File: config.mk
export PLATFORM = ihp-sg13g2
export DESIGN_NAME = cfu_pim_sequencer
export DESIGN_NICKNAME = d
export VERILOG_FILES = /design/src/rtl/cfu_pim_pkg.sv /design/src/rtl/cfu_pim_sequencer.sv
export SDC_FILE = /design/constraint.sdc
export NUM_CORES = 1
export LEC_CHECK = 0
export BUFFER_PORTS_ARGS = -buffer_cell sg13g2_buf_2
export CAP_MARGIN = 5
export CORE_AREA = 18 18 189 192
export CTS_CLUSTER_DIAMETER = 50
export DETAILED_ROUTE_END_ITERATION = 10
export DIE_AREA = 0 0 207 210
export MAX_ROUTING_LAYER = Metal4
export PLACE_DENSITY = 0.58
export SLEW_MARGIN = 5
export SYNTH_ARGS = -nofsm -noshare
export SYNTH_HDL_FRONTEND = slang
export SYNTH_SLANG_ARGS = --single-unit
File: constraint.sdc
create_clock -name clk -period 3.5 [get_ports clk]
set_clock_uncertainty 0.2 [all_clocks]
set_input_delay 0.7 -clock clk [delete_from_list [all_inputs] [get_ports clk]]
set_output_delay 0.7 -clock clk [all_outputs]
set_load 0.03 [all_outputs]
File: src/rtl/cfu_pim_pkg.sv
// Shared definitions for the PIM CFU command sequencer: op encodings,
// FSM state/phase enums, response actions and function_id field layout.
package cfu_pim_pkg;

    localparam logic [1:0] OP_READ  = 2'b00;
    localparam logic [1:0] OP_WRITE = 2'b01;
    localparam logic [1:0] OP_MAC   = 2'b10;

    // Row address occupies the top ROW_W bits of function_id; op sits in [1:0].
    localparam int unsigned ROW_W  = 8;
    localparam int unsigned OP_W   = 2;

    typedef enum logic [2:0] {
        StIdle,
        StFetch,
        StIssue,
        StWaitRsp,
        StDone
    } state_e;

    typedef enum logic [1:0] {
        PhLoad,
        PhVerify,
        PhMac
    } phase_e;

    // Decision taken when a response is accepted.
    typedef enum logic [2:0] {
        ActNone,
        ActAbort,
        ActFetch,
        ActVerify,
        ActMac,
        ActDone
    } action_e;

endpackage

File: src/rtl/cfu_pim_sequencer.sv
// Initiator-side CFU command sequencer: loads a weight stream into PIM rows
// via write commands, then issues MAC commands and returns the last MAC word.
// Optional feature macro: CFU_SEQ_READBACK_EN inserts a read-back verify of
// each written row; without it writes are unchecked and no hold register exists.
module cfu_pim_sequencer
    import cfu_pim_pkg::*;
#(
    parameter int unsigned DWIDTH = 32,
    parameter int unsigned FWIDTH = 10
) (
    input  logic              clk,
    input  logic              reset,
    input  logic              start,
    input  logic [7:0]        num_rows,
    input  logic [5:0]        mac_count,
    input  logic              wdata_valid,
    output logic              wdata_ready,
    input  logic [DWIDTH-1:0] wdata,
    output logic              busy,
    output logic              done,
    output logic              err,
    output logic [DWIDTH-1:0] result,
    output logic              cmd_valid,
    input  logic              cmd_ready,
    output logic [FWIDTH-1:0] cmd_payload_function_id,
    output logic [DWIDTH-1:0] cmd_payload_inputs_0,
    output logic [DWIDTH-1:0] cmd_payload_inputs_1,
    input  logic              rsp_valid,
    output logic              rsp_ready,
    input  logic              rsp_payload_response_ok,
    input  logic [DWIDTH-1:0] rsp_payload_outputs_0
);

    state_e      state_q;
    phase_e      phase_q;
    logic [8:0]  row_q;
    logic [7:0]  num_rows_q;
    logic [5:0]  mac_q;

    logic        rsp_fire;
    logic [8:0]  row_next;
    action_e     after_row;
    action_e     act;
    logic        row_done;
    logic        mac_rsp;

`ifdef CFU_SEQ_READBACK_EN
    // Written word kept for comparison against the read-back response.
    logic [DWIDTH-1:0] hold_q;
    localparam phase_e ROW_END_PHASE = PhVerify;
`else
    localparam phase_e ROW_END_PHASE = PhLoad;
`endif

    assign cmd_payload_inputs_1 = '0;

    function automatic logic [FWIDTH-1:0] make_fid(input logic [7:0] row, input logic [1:0] op);
        logic [FWIDTH-1:0] fid;
        fid = '0;
        fid[FWIDTH-1 -: ROW_W] = row;
        fid[OP_W-1:0] = op;
        return fid;
    endfunction

    // Decide what to do with the response accepted this cycle (if any).
    always_comb begin
        rsp_fire = rsp_ready && rsp_valid &&
                   ((state_q == StWaitRsp) || ((state_q == StIssue) && cmd_ready));
        row_next = row_q + 9'd1;
        if (row_next < {1'b0, num_rows_q}) begin
            after_row = ActFetch;
        end else if (mac_q != 6'd0) begin
            after_row = ActMac;
        end else begin
            after_row = ActDone;
        end

        act = ActNone;
        if (rsp_fire) begin
            if (!rsp_payload_response_ok) begin
                act = ActAbort;
            end else begin
                case (phase_q)
`ifdef CFU_SEQ_READBACK_EN
                    PhLoad:   act = ActVerify;
                    PhVerify: act = (rsp_payload_outputs_0 != hold_q) ? ActAbort : after_row;
`else
                    PhLoad:   act = after_row;
`endif
                    PhMac:    act = (mac_q <= 6'd1) ? ActDone : ActMac;
                    default:  act = ActAbort;
                endcase
            end
        end

        row_done = rsp_fire && rsp_payload_response_ok && (phase_q == ROW_END_PHASE) &&
                   (act != ActAbort);
        mac_rsp  = rsp_fire && rsp_payload_response_ok && (phase_q == PhMac);
    end

    // Sequencer FSM with registered handshake, status and payload outputs.
    always_ff @(posedge clk or posedge reset) begin
        if (reset) begin
            state_q                 <= StIdle;
            phase_q                 <= PhLoad;
            row_q                   <= '0;
            num_rows_q              <= '0;
            mac_q                   <= '0;
            wdata_ready             <= 1'b0;
            busy                    <= 1'b0;
            done                    <= 1'b0;
            err                     <= 1'b0;
            result                  <= '0;
            cmd_valid               <= 1'b0;
            rsp_ready               <= 1'b0;
            cmd_payload_function_id <= '0;
            cmd_payload_inputs_0    <= '0;
`ifdef CFU_SEQ_READBACK_EN
            hold_q                  <= '0;
`endif
        end else begin
            done <= 1'b0;
            case (state_q)
                StIdle: begin
                    if (start) begin
                        num_rows_q <= num_rows;
                        mac_q      <= mac_count;
                        row_q      <= '0;
                        err        <= 1'b0;
                        result     <= '0;
                        busy       <= 1'b1;
                        if (num_rows != 8'd0) begin
                            wdata_ready <= 1'b1;
                            state_q     <= StFetch;
                        end else if (mac_count != 6'd0) begin
                            cmd_payload_function_id <= make_fid(8'd0, OP_MAC);
                            cmd_payload_inputs_0    <= '0;
                            phase_q                 <= PhMac;
                            cmd_valid               <= 1'b1;
                            rsp_ready               <= 1'b1;
                            state_q                 <= StIssue;
                        end else begin
                            busy    <= 1'b0;
                            done    <= 1'b1;
                            state_q <= StDone;
                        end
                    end
                end
                StFetch: begin
                    if (wdata_valid) begin
                        cmd_payload_inputs_0    <= wdata;
`ifdef CFU_SEQ_READBACK_EN
                        hold_q                  <= wdata;
`endif
                        cmd_payload_function_id <= make_fid(row_q[7:0], OP_WRITE);
                        phase_q                 <= PhLoad;
                        wdata_ready             <= 1'b0;
                        cmd_valid               <= 1'b1;
                        rsp_ready               <= 1'b1;
                        state_q                 <= StIssue;
                    end
                end
                StIssue: begin
                    // Same-cycle response is handled by the response block below.
                    if (cmd_ready && !rsp_fire) begin
                        cmd_valid <= 1'b0;
                        state_q   <= StWaitRsp;
                    end
                end
                StWaitRsp: begin
                end
                StDone: begin
                    state_q <= StIdle;
                end
                default: begin
                    state_q <= StIdle;
                end
            endcase

            if (row_done) begin
                row_q <= row_next;
            end
            if (mac_rsp) begin
                result <= rsp_payload_outputs_0;
                mac_q  <= mac_q - 6'd1;
            end

            case (act)
                ActAbort, ActDone: begin
                    if (act == ActAbort) begin
                        err <= 1'b1;
                    end
                    cmd_valid   <= 1'b0;
                    rsp_ready   <= 1'b0;
                    wdata_ready <= 1'b0;
                    busy        <= 1'b0;
                    done        <= 1'b1;
                    state_q     <= StDone;
                end
                ActFetch: begin
                    cmd_valid   <= 1'b0;
                    rsp_ready   <= 1'b0;
                    wdata_ready <= 1'b1;
                    state_q     <= StFetch;
                end
                ActVerify: begin
                    cmd_payload_function_id <= make_fid(row_q[7:0], OP_READ);
                    cmd_payload_inputs_0    <= '0;
                    phase_q                 <= PhVerify;
                    cmd_valid               <= 1'b1;
                    rsp_ready               <= 1'b1;
                    state_q                 <= StIssue;
                end
                ActMac: begin
                    cmd_payload_function_id <= make_fid(8'd0, OP_MAC);
                    cmd_payload_inputs_0    <= '0;
                    phase_q                 <= PhMac;
                    cmd_valid               <= 1'b1;
                    rsp_ready               <= 1'b1;
                    state_q                 <= StIssue;
                end
                default: begin
                end
            endcase
        end
    end

endmodule

# After elaboration in Yosys (flattened, before gate mapping)
# Index checks and enable logic that the tools add are counted.
# Widths: inputs -> output; s select.
# op_classes
n_addsub	2
n_mul	0
div_mod_pow	0
n_lt_le_gt_ge	2
n_eq_ne	30
n_shift	0
muxes	68
n_bitwise	0
n_reduce_logical	39
# op_table
cell	n
$mux 32	8
$pmux 32 s2	1
$ne 4x4->1 const B	11
$mux 10	4
$pmux 10 s2	2
$mux 9	3
$mux 1	24
$mux 3	8
$mux 6	3
$reduce_and 5->1	3
$eq 3x2->1 const B	4
$ne 3x3->1 const B	4
$pmux 3 s4	1
$reduce_bool 2->1	6
$reduce_bool 4->1	3
$reduce_bool 6->1	2
$ne 5x5->1 const B	2
$pmux 1 s2	5
$add 9x1->9 const B	1
$lt 9x8->1	1
$pmux 3 s3	1
$logic_and 1x1->1	8
$mux 2	4
$pmux 2 s2	2
23 further kinds	30
# totals
regBits	108
latchBits	0
mem_bits_rw	0
romBits	0
inputBits	85
out_inout_bits	112
word_cells	155
n_memories	0

# Longest topological paths before layout
# Gate-level depths: netlist of run 1.
# depth
depth_word	10
depth_mapped	11
ltp_nobuf	8

# Least setup slack after synthesis of run 1
# OpenSTA, ideal clock, no wires.
# synth_path
kind	input -> register
startpoint	in num_rows[4]
endpoint	reg cmd_payload_function_id[9]
setup_ns	0.122
arrival_ns	1.800
required_ns	3.178
slack_ns	1.378
cell_stages	10
cell_sequence	nor4_1 and2_1 nand2b_1 nor2_1 nor2_1 or3_1 buf_4 dlygate4sd2_1 a22oi_1 o21ai_1
# synth_via
elab_chain_cells	3
# synth_rtl
element	line	text
start, declared	cfu_pim_sequencer.sv:14	input logic [7:0] num_rows,
$reduce_bool 8->1	cfu_pim_sequencer.sv:132	if (num_rows != 8'd0) begin
$ne 4x4->1 (no line)	n/a	
$reduce_and 5->1 (no line)	n/a	
end signal, assigned	cfu_pim_sequencer.sv:136	cmd_payload_function_id <= make_fid(8'd0, OP_MAC);
end signal, assigned	cfu_pim_sequencer.sv:155	cmd_payload_function_id <= make_fid(row_q[7:0], OP_WRITE);
end signal, assigned	cfu_pim_sequencer.sv:207	cmd_payload_function_id <= make_fid(row_q[7:0], OP_READ);
end, declared	cfu_pim_sequencer.sv:25	output logic [FWIDTH-1:0] cmd_payload_function_id,
# No other way between the ends.
# A chain may end at the register's enable or synchronous reset.

# Worst setup path in the final report of run 1
# layout_path
startpoint	reg row_q[2]
endpoint	reg cmd_payload_inputs_0[31]
# layout_via
elab_chain_cells	10
word_cells_on_any_way	16
cone_classes	add/sub: 1; order compare: 1; eq/ne: 6; mux: 5; reduce/logical: 3
# layout_rtl
element	line	text
start, declared	cfu_pim_sequencer.sv:36	logic [8:0] row_q;
start signal, assigned	cfu_pim_sequencer.sv:181	row_q <= row_next;
$add 9x1->9 *	cfu_pim_sequencer.sv:69	row_next = row_q + 9'd1;
$lt 9x8->1 *	cfu_pim_sequencer.sv:70	if (row_next < {1'b0, num_rows_q}) begin
$mux 3 *	cfu_pim_sequencer.sv:70	
$pmux 3 s2 *	cfu_pim_sequencer.sv:83	case (phase_q)
$mux 3 *	cfu_pim_sequencer.sv:80	if (!rsp_payload_response_ok) begin
$mux 3 *	cfu_pim_sequencer.sv:79	if (rsp_fire) begin
$eq 3x3->1 / $eq 3x2->1 (equally long branches)	cfu_pim_sequencer.sv:188	case (act)
$reduce_or 2->1 (no line) *	n/a	
$ne 3x3->1 (no line) / $reduce_bool 3->1 (equally long branches)	n/a	
$reduce_and 5->1 (no line)	n/a	
end signal, assigned	cfu_pim_sequencer.sv:151	cmd_payload_inputs_0 <= wdata;
end, declared	cfu_pim_sequencer.sv:26	output logic [DWIDTH-1:0] cmd_payload_inputs_0,
# Mark *: on every way between the ends. The rest lies on a longest branch, timed or not.

==> results of run 1 <==
layout make-up:
class / instances / area [µm²] / share of cell area [%]
Clock buffer: 17 / 749.3 / 6.164
Clock inverter: 6 / 32.66 / 0.2687
Inverter: 18 / 97.98 / 0.8060
Tie cell: 32 / 232.2 / 1.910
Sequential cell: 106 / 5193 / 42.72
Multi-Input combinational cell: 425 / 3885 / 31.96
Timing Repair Buffer: 230 / 1967 / 16.18
cells by family (layout without fill, tap and decap cells):
kind of cell              count (synthesis)  count (layout)  synth area share [%]
muxes                                    11              11                 2.025
buffers and inverters                   100             271                 9.476
DFF                                     106             106                 51.75
and+or+nand+nor                         224             224                 18.01
AOI/OAI and AO/OA                       187             187                 18.23
xor gates and xnor gates                  3               3                0.4340
other                                     1              32               0.07233
placed cells by master, fill, tap and decap left out, types with 16 or more instances in the layout:
master	count
buf_16	16
a21oi_1	20
nor2_1	29
o21ai_1	110
buf_2	164
nand2_1	133
tielo	32
a22oi_1	47
buf_1	66
dfrbpq_1	106
inv_1	24
per-layer routing:
metal	routed length, µm	vias to the layer above	share of wire [%]
Metal1	-	2589	-
Metal2	10350	2156	47
Metal3	11460	40	52
Metal4	168	0	0.76
Metal5	0	-	0
power groups by stage:
stage | combinational, mW | sequential [mW] | clock [mW]
floorplan | 0.779 | 2.79 | 0
global placement | 1.53 | 2.52 | 0
detailed placement | 1.54 | 2.52 | 0
CTS | 1.54 | 2.50 | 1.05
global route | 1.69 | 2.54 | 1.10
finish | 1.53 | 2.50 | 1.03
sequential cells by signal, summed over array words and instances (netlist names), 3 cells and up:
name,flops
cmd_payload_inputs_0,32
result,32
num_rows_q,8
cmd_payload_function_id,10
row_q,9
mac_q,6
state_q,3
per-stage QoR:
stage               utilization [%]  hold WS (ps)  total power [mW]  area (µm²)
finish                        41.94         88.45             5.055       12160
global route                  41.94         105.7             5.336       12160
CTS                           41.94         93.48             5.100       12160
detailed placement            39.24         85.86             4.056       11370
global placement              39.24         83.02             4.052       11370
floorplan                         -         82.11             3.564       10260
worst max path at each step:
stage            startpoint                        to  slack [ps]  cells past startpoint
2_1_floorplan         reset                      busy         570                      1
3_3_place_gp   mac_count[2]  cmd_payload_inputs_0[14]         920                     11
3_5_place_dp      rsp_valid                 result[7]         910                     10
4_1_cts            row_q[2]  cmd_payload_inputs_0[31]        1010                     10
5_1_grt            row_q[2]  cmd_payload_inputs_0[31]         820                     10
6_report           row_q[2]  cmd_payload_inputs_0[31]        1050                     10
worst register-to-register path, stage delays in order, from the launching register on:
cell	delay, ps
dfrbpq_1	250
nand4_1	390
mux2_1	220
a221oi_1	130
o21ai_1	150
or4_1	210
o21ai_1	130
nor2_2	130
buf_1	170
buf_1	180
o21ai_1	130
==> impl_summary.md, run 1 <==
Synthesis
The average instance area after synthesis is approximately 16 µm². Synthesis instantiated 37 different standard cells from the library. The number of warning messages in the yosys log is 1.

Yosys attributes the largest share of cell area to dfrbpq_1 52%, o21ai_1 9.9%, nand2_1 9.6%. The cell area after synthesis is about 10000 µm². The synthesized design devotes to its leading area cell type slightly above 50% of total area. The part of the Yosys area used for sequential elements is about 52%.

In the synthesized netlist, the cells that appear most often are 133 x nand2_1, 110 x o21ai_1, 106 x dfrbpq_1. For this run, the leading register cell type out of synthesis is dfrbpq_1. The cell accounting for the most synthesized area is dfrbpq_1. The synthesized instance count is 632. The synthesized flop and latch total is approximately 110.

In the post-synthesis netlist, the cell with the most instances is nand2_1.

Routing
The first routing iteration left approximately 160 violations. After detailed routing, the number of remaining DRC violations is 0. Summed over all layers, the routed wires come to around 22 mm. Summing over every cut layer, the via total after detailed routing is between 4000 and 5000. The post-detailed-route count of antenna-violating nets is 0.

The count of TritonRoute iterations in the first routing pass is 4. In the routed layout, each cell is associated on average with a via count of roughly 5.7. Dividing the detail-routed wire length by the instance count gives between 20 and 30 µm.

Floorplanning
During I/O placement, the number of pins put on the boundary was approximately 200. The floorplan core area is about 29000 µm². The effective utilization at floorplan is approximately 35%.

The floorplan has 45 rows. The overall die area is roughly 43000 µm². The design received a total of 0 well taps at floorplan.

The floorplan step set the die width to ~210 µm. In this run the vertical extent of the chip is between 200 and 250 µm.

Placement
The global placer's final weighted congestion is 0.7423. The total of buffers placed on input and output ports is about 160. Timing analysis after detailed placement gives a worst setup slack of about 900 ps. The HPWL after detailed placement is between 15 and 20 mm. In this run, placement finished with an instance count of 811.

GRT
The initial antenna violation count is 0. The pin count of the biggest net entering global routing is 17. The Metal4 usage in global routing is 0%. The final global-route overflow total is 0. The wire length of the first global-routing pass is 33.49 mm. Global routing used about 15% of the available Metal2 tracks. The global routing usage on Metal3 is 12.29%.

The busiest metal layer after global routing is Metal2. The number of global-route vias before repair was 5051. The overall track demand over capacity in global routing is 9.194%.

STA
Setup violations remaining at the end of the flow were counted as 0. The period utilization is a little over two thirds. The max-fanout violation count came to 1.

The worst pin sits at a relative slew slack of 83.88%. Once routing completed, OpenROAD measured the worst setup slack at 1045 ps. Adding up every negative setup slack in the final design gives 0 ps.

The max-slew violation count is 0. Subtracting the final worst setup slack from the clock period gives roughly 2500 ps. The number of failing hold endpoints at the final stage is 0. Derived from the worst setup path, the maximum achievable clock frequency is a little over 0.4 GHz. The worst-margin pin slew is ~400 ps. Setup repair after global routing left no endpoint under its margin.

Worst setup path
The highest fanout seen on the critical path is 8. The critical path contains buffers and inverters numbering 2 combined. The endpoint arrival time on the critical path is ~2400 ps. The required time at the endpoint of the critical path is approximately 3500 ps.

The most numerous cell type found on the critical path is o21ai_1. Walking the worst path, the cells encountered are nand4_1, mux2_1, a221oi_1, o21ai_1, or4_1, o21ai_1, nor2_2, buf_1, buf_1, o21ai_1. The worst setup path is launched from a flip-flop.

The largest single stage delay on the critical path is between 300 and 400 ps. The worst setup path is of the reg -> reg kind. The startpoint of the worst register-to-register path is row_q[2]. In this run the critical register-to-register path is captured at cmd_payload_inputs_0[31]. The depth of the worst register-to-register path is 10. Grouping stages by cell kind, the critical path spends the most delay in simple AND/OR/NAND/NOR gates.

The cell with the largest stage delay on the worst path is nand4_1. The worst setup path is captured at a flip-flop. The reg-to-reg setup timing slack is 1050 ps.

Layout
The ratio of cells with drive above 1 in the final layout is between 20% and 30%. The final-stage net count is 915. The fill cell total of the finished layout is approximately 1800. The antenna cell count is 0.

The signed area change from the synthesized netlist to the final layout is 21.14%. The non-filler instance count after layout is 834.

Clock network
Buffers inserted during clock tree synthesis total 17. In this run the post-CTS setup repair buffer count came out at 0. The clock reaches the later pin of the worst-skew pair after around 310 ps. After clock tree synthesis, the repair step resized 0 gates. TritonCTS built the clock tree. In this run the number of H-tree levels came out at 4. In this run the deepest clock path goes through 2 buffers. The tree is rooted in a buf_8. For this design, the CTS-stage hold fixing added 0 buffers. The clock-pin slew reported for the worst setup and hold paths after clock tree synthesis is ~30 ps. CTS saw ~110 sinks.

Outcome
The flow ran to the end, but the final reports show violations. The checks that failed: fanout limit.

Flow run
The number of max-cap violations is 0.

Pwr
In this run, flip-flops and latches consume 49.4% of the power. The internal power of the cells totals around 3.5 mW. Combinational logic is responsible for just over 30% of the overall power.

The worst ir drop on vdd is roughly 4.9 mV. The switching power of the nets is about 1.5 mW. Net switching is a little under a third of the power. The power density over the cells is approximately 420 nW/µm². The share of total power dissipated in the clock network is a little over 20%.

The leakage power is approximately 1100 nW.

Hold path
The worst hold path was traced through 2 stages. The class of the tightest hold or removal check is reg -> reg. In this run the most critical hold path is launched from result[9]. For hold timing, the worst endpoint is result[9].
No activity file was read; power rests on OpenSTA's default activity.
==> inputs of run 2 (changes only) <==
- PLACE_DENSITY: 0.58 -> 0.6
- clock period: 3.5 -> 2.08 ns (I/O delays scaled with it)
==> impl_summary.md, run 2 (synthesis gave the netlist of run 1 again) <==
Worst setup path
Across all register-to-register paths, the minimum setup slack is roughly 150 ps. Tracing the worst setup path back leads to its startpoint at row_q[0]. The depth of the worst register-to-register path is 11. The critical path goes through and4_2, buf_8, o21ai_1, a221oi_1, o21ai_1, or4_1, o21ai_1, nor2_2, buf_8, buf_2, o21ai_1. In this design, the critical path's most frequently occurring cell is o21ai_1.

The capturing element of the worst setup path is cmd_payload_inputs_0[12]. The endpoint arrival time on the critical path is 1900 ps. The startpoint of the worst register-to-register path is row_q[0]. The endpoint of the worst register-to-register path is cmd_payload_inputs_0[12].

By startpoint and endpoint, the worst setup path is classified as reg -> reg. The delay of the slowest cell on the worst path is 220 ps. STA puts the critical path data required time at just over 2000 ps. The worst setup path is launched from a flip-flop.

Of all nets on the critical path, the largest fanout is 8. The cell with the largest stage delay on the worst path is and4_2. STA classifies the critical path endpoint as a flip-flop.

Clock network
The total number of H-tree levels is 4. The tree is rooted in a buf_8. The clock-pin slew reported for the worst setup and hold paths after clock tree synthesis is 30 ps.

The number of hold buffers added after CTS is 0. Clock tree synthesis inserted a total of 17 buffers. The later pin in the worst-skew pair is clocked with a latency of around 300 ps. TritonCTS built the clock tree. The buffer depth of the longest clock path is 2.

The clock net in this run drives a total of around 110 sinks.

Layout
The library cells used most frequently in the layout, excluding fill and tap cells, are 182 x buf_2, 133 x nand2_1, 110 x o21ai_1, 105 x dfrbpq_1, 68 x buf_1. The library cell used most frequently in the layout, excluding fill and tap cells, is buf_2. The antenna cell count is 0. For this run, the post-layout net count is about 940. The signed area change from the synthesized netlist to the final layout is 24.35%. Cells with a size suffix above 1 make up approximately a quarter of the layout. The largest registers in the layout are cmd_payload_inputs_0: 32 flops, result: 32 flops, cmd_payload_function_id: 10 flops.

The fill cell total of the finished layout is ~1800.

STA
The top achievable clock speed is around 0.52 GHz. After layout, the worst setup slack is roughly 150 ps. After routing, the total negative slack on setup checks comes to 0 ps.

Setup repair after global routing left no endpoint under its margin. The max-fanout violation count is 1. The worst pin sits at a relative slew slack of between 80% and 90%. The final setup violation count is 0. The number of failing hold endpoints at the final stage is 0.

Dividing the final minimum period by the clock period gives 92.58%. For the pin with the worst max-slew slack, the measured transition is between 300 and 400 ps. The max-slew violation count is 0. The final critical-path required period is approximately 1900 ps.

Routing
In the routed layout, each cell is associated on average with a via count of around 5.8. The post-route DRC violation count is 0. The total length of routed wires is ~23 mm.

The count of TritonRoute iterations in the first routing pass is 4. After detailed routing, the average wire length per cell comes to approximately 26 µm. The first routing iteration left around 180 violations. Once detail routing completed, the nets flagged for antenna violations numbered 0. The via count is around 5000.

Floorplanning
The die is 207 µm wide. The effective utilization at floorplan is approximately 35%. The boundary pin count is ~200.

The die is 210 µm tall. The overall die area is between 40000 and 50000 µm². The design received a total of 0 well taps at floorplan. After floorplanning, the core was sized to cover slightly below 30000 µm². The floorplan has 45 rows.

Pwr
Net switching is a little under a third of the power. For this design the static power due to leakage is about 1100 nW. The combinational group share of total power is a little over 30%. The power density over the cells is 689.9 nW/µm². Across the VDD grid, the largest voltage drop is between 7 and 8 mV. Cell internal power was estimated by the tool at between 5 and 6 mW. The switching power of the nets is ~2.6 mW. In this run, flip-flops and latches consume 49.0% of the power.

The clock share of power is between 20 and 25%.

Outcome
The run finished, with violations left. The checks that failed: fanout limit.

GRT
Global routing used a little under a tenth of the available tracks across all layers. Entering global routing, the biggest net connects 17 pins. The number of global-route vias before repair is roughly 5200. The initial antenna violation count is 0. The first global-routing pass estimated between 30 and 40 mm of wire. Global routing finished with a remaining overflow of 0.

Hold path
The class of the tightest hold or removal check is in -> reg. The depth of the worst hold-timing path is 3.

Flow run
Across the run, the number of max-cap violations was 0.

Placement
Buffers placed on the I/O ports in this run total around 160. Before CTS, the worst setup slack after placement is ~46 ps. Routability-driven placement finished with a final weighted congestion of between 0.7 and 0.8. The HPWL after detailed placement is approximately 19 mm.
## run 2: changes by cell type in the layout (fill, tap and decap cells not counted)
cell,change
buf_1,+2
buf_2,+18
buf_8,+6
dfrbpq_1,-1
dfrbpq_2,+1
inv_1,-1
inv_2,+1
## run 2: what timing repair did
action	CTS	global route
gates cloned	0	0
setup buffers	1	2
endpoints found under the setup margin	1	35
pin swaps	1	4
resized for setup	0	2
## run 2: how the worst min path moves through the flow
stage	from	to	slack, ps
6_report	rsp_payload_outputs_0[7]	result[7]	70
5_1_grt	rsp_payload_outputs_0[7]	result[7]	40
4_1_cts	rsp_payload_outputs_0[20]	result[20]	60
3_5_place_dp	result[12]	result[12]	80
3_3_place_gp	busy	busy	80
2_1_floorplan	mac_q[4]	mac_q[4]	80
## run 2: area by class of cell
class                      instances  area [µm²]  share of cell area (%)
clock buffer                      17       749.3                   6.005
clock inverter                     6       32.66                  0.2617
inverter                          18       99.79                  0.7997
multi-input combinational        425        3885                   31.13
sequential                       106        5195                   41.63
tie                               32       232.2                   1.861
timing repair buffer             256        2286                   18.32
## run 2: worst max-delay path: cells and delay by family (launching register included)
kind            cells  cell delay (ps)
flops               1              210
simple gates        3              510
buf+inv             3              300
compound gates      5              580
## run 2: layer usage
metal   part of all wire (%)  up-vias  routed length (µm)  track usage [%]
Metal3                    53       79               12020            12.92
Metal5                     0        -                   0                -
Metal2                    45     2285               10160            14.16
Metal4                   1.8        0                 410          0.07989
Metal1                     -     2645                   -                -
## run 2: power by group through the flow
stage	logic, mW	registers, mW	clock network [mW]
2_1_floorplan	1.31	4.68	0
3_3_place_gp	2.63	4.25	0
3_5_place_dp	2.67	4.24	0
4_1_cts	2.67	4.22	1.77
5_1_grt	2.90	4.29	1.84
6_report	2.66	4.22	1.73
## run 2: metrics by stage
step	cells	util [%]	area [µm²]	total power, mW	hold WS (ps)
floorplan	663	-	10260	5.987	82.11
global placement	834	40.26	11670	6.878	77.57
detailed placement	834	40.26	11670	6.904	84.96
CTS	858	42.99	12460	8.661	57.18
global route	860	43.05	12480	9.038	42.37
finish	860	43.05	12480	8.609	73.98
==> inputs of run 3 (changes only) <==
- GPL_TIMING_DRIVEN: not set -> 0
==> impl_summary.md, run 3 (synthesis gave the netlist of run 1 again) <==
Worst setup path
Measured in cells, the most critical reg-to-reg path has a length of 15. The endpoint arrival time on the critical path is just over 2000 ps. STA classifies the critical path startpoint as a flip-flop.

By startpoint and endpoint, the worst setup path is classified as reg -> reg. In this run the critical register-to-register path is launched from row_q[0]. Setup slack on the worst reg-to-reg path comes out at 10 ps. The endpoint class of the critical path is a flip-flop. The endpoint of the worst register-to-register path is cmd_payload_inputs_0[3].

At the worst endpoint, the required time is 2040 ps. In this run the worst setup path begins at row_q[0]. Of all nets on the critical path, the largest fanout is 8.

Clock network
The clock-pin slew reported for the worst setup and hold paths after clock tree synthesis is approximately 30 ps. The number of CTS-inserted buffers is 17. The TritonCTS clock tree is built.

The clock latency on the worst-skew pair is roughly 300 ps. The clock passes through at most 2 buffers. The H-tree was split into 4 levels. The buffer cell driving the clock tree root is buf_8. The sink count of the clock tree is around 110.

STA
The total negative setup slack is 0 ps. Dividing the final minimum period by the clock period gives approximately 100%. The max-fanout violation count is 1. Setup repair after global routing could not meet its margin everywhere. The clock period could shrink to between 2000 and 2500 ps. The tightest slew margin relative to the limit is between 80% and 90%. The worst-margin pin slew is roughly 320 ps.

The final setup violation count is 0. The top achievable clock speed is ~0.48 GHz. The number of failing hold endpoints at the final stage came to 0. The max-slew violation count is 0.

Hold path
The worst hold path passes through 3 cells. The class of the tightest hold or removal check is in -> reg. The start point of the worst min-delay path is rsp_payload_outputs_0[0]. The sink of the worst hold path is result[0].

GRT
The first global-routing pass estimated 37.71 mm of wire. The overall track demand over capacity in global routing is 10.41%. The number of global-route vias before repair is between 5000 and 6000. The initial antenna violation count came to 0. Entering global routing, the biggest net connects 17 pins. The final global-route overflow total is 0.

Layout
In the layout the commonest cells are 182 x buf_2, 131 x nand2_1, 110 x o21ai_1, 107 x buf_1, 105 x dfrbpq_1. Relative to the synthesized area, the layout overhead comes to 33.47%. Fill cells in the final layout number roughly 1700. The antenna cell count is 0. The most common library cell in the layout ignoring fill and taps is buf_2. Measured on the finished design, the core utilization comes to around 46%.

The largest registers in the layout are cmd_payload_inputs_0: 32 flops, result: 32 flops, cmd_payload_function_id: 10 flops. The ratio of cells with drive above 1 in the final layout is between 20% and 30%. The final standard cell area without fillers is roughly 13000 µm². The final-stage net count is around 1000.

Outcome
The checks that failed: fanout limit. The flow ran to the end, but the final reports show violations.

Routing
In the routed layout, each cell is associated on average with a via count of between 5 and 6. The total Metal3 wirelength after detailed routing is roughly 13 mm. The routed wirelength normalized by instance count is about 27 µm.

The total length of routed wires is 24.78 mm. The Metal4 routed wirelength is about 300 µm. The count of TritonRoute iterations in the first routing pass is 4.

The highest layer used for signal routing is Metal4. In the routed design, unresolved DRC markers number 0. The total routed wire length on the Metal2 layer is about 12 mm. The post-detailed-route count of antenna-violating nets is 0. The via count is 5203.

The number of DRC markers after the initial detailed-route iteration is 147.

Pwr
After layout, the design draws a total of between 8 and 9 mW. The leakage power is ~1100 nW. The worst ir drop on vdd is slightly above 7 mV. Power spread over the standard cell area amounts to 664.3 nW/µm².

Floorplanning
The row count is 45. In this run the horizontal extent of the chip is 207 µm. The boundary pin count is a little under 200. The overall die area is between 40000 and 50000 µm². The die is roughly 210 µm tall. The number of well taps is 0. The floorplan core area is approximately 29000 µm².

The initial utilization of the core area, before any placement, comes to about a third.

Placement
In this run the cell area measured after placement is 12140 µm². At the end of routability-driven placement, the weighted congestion stood at 0.7235. The HPWL after detailed placement is 19.73 mm.

During placement, the flow inserted port buffers numbering about 160.

Flow run
The number of max-cap violations is 0.
-- run 3: cell types whose count changed in the layout (fill, tap and decap cells not counted), moves of 2 or more --
cell,delta
nand2_1,-2
buf_1,+39
buf_16,+9
nor3_1,-2
buf_4,+5
dlygate4sd2_1,+7
nand2_2,+2
nor3_2,+2
-- run 3: worst max-delay path by stage --
stage	end	slack, ps	depth (start not counted)
5_1_grt	cmd_payload_inputs_0[21]	-110	15
6_report	cmd_payload_inputs_0[3]	10	15
3_3_place_gp	cmd_payload_inputs_0[4]	-160	2
3_5_place_dp	cmd_payload_inputs_0[21]	-450	14
2_1_floorplan	cmd_payload_function_id[9]	240	10
4_1_cts	cmd_payload_inputs_0[20]	2	15
-- run 3: final cells by class --
| type | instances | area, µm² | area share (%) |
|---|---|---|---|
| Buffer | 81 | 874.5 | 6.529 |
| Clock buffer | 17 | 749.3 | 5.595 |
| Timing Repair Buffer | 236 | 2301 | 17.18 |
| Multi-Input combinational cell | 425 | 3910 | 29.19 |
| Inverter | 18 | 99.79 | 0.7451 |
| Tie cell | 32 | 232.2 | 1.734 |
| Sequential cell | 106 | 5195 | 38.78 |
| Clock inverter | 6 | 32.66 | 0.2438 |
-- run 3: report_power, final --
| group | internal [mW] | total, mW | switching (mW) |
|---|---|---|---|
| Clock | 1.16 | 1.76 | 0.600 |
| Sequential | 3.86 | 4.17 | 0.313 |
| Combinational | 1.17 | 2.96 | 1.79 |
-- run 3: through the flow --
stage | hold WS, ps | setup WS (ps) | std cells
after floorplan | 82.11 | 242.0 | 663
after global placement | 78.22 | -164.3 | 827
after detailed placement | 81.69 | -446.3 | 881
after CTS | 50.65 | 2.325 | 918
after global routing | 47.75 | -110.0 | 921
final | 74.32 | 13.40 | 921
-- run 3: metal layers --
layer | up-vias | track usage [%]
Metal5 | - | -
Metal4 | 0 | 0.1198
Metal3 | 65 | 13.96
Metal2 | 2364 | 16.28
Metal1 | 2774 | -
-- run 3: critical path: stages (launching register included) --
cell	delay (ps)
dfrbpq_2	200
buf_8	80
buf_16	60
and4_2	170
buf_8	80
buf_16	70
o21ai_1	50
a221oi_1	170
o21ai_1	110
or4_1	190
o21ai_1	140
nor2_2	70
buf_8	100
buf_16	80
buf_16	70
o21ai_1	90
-- run 3: timing repair --
| action | 4_1_cts | 5_1_grt |
|---|---|---|
| endpoints found under the setup margin | 74 | 74 |
| resized for setup | 27 | 17 |
| pin swaps | 13 | 40 |
| setup buffers | 15 | 6 |
| hold buffers | 0 | 0 |
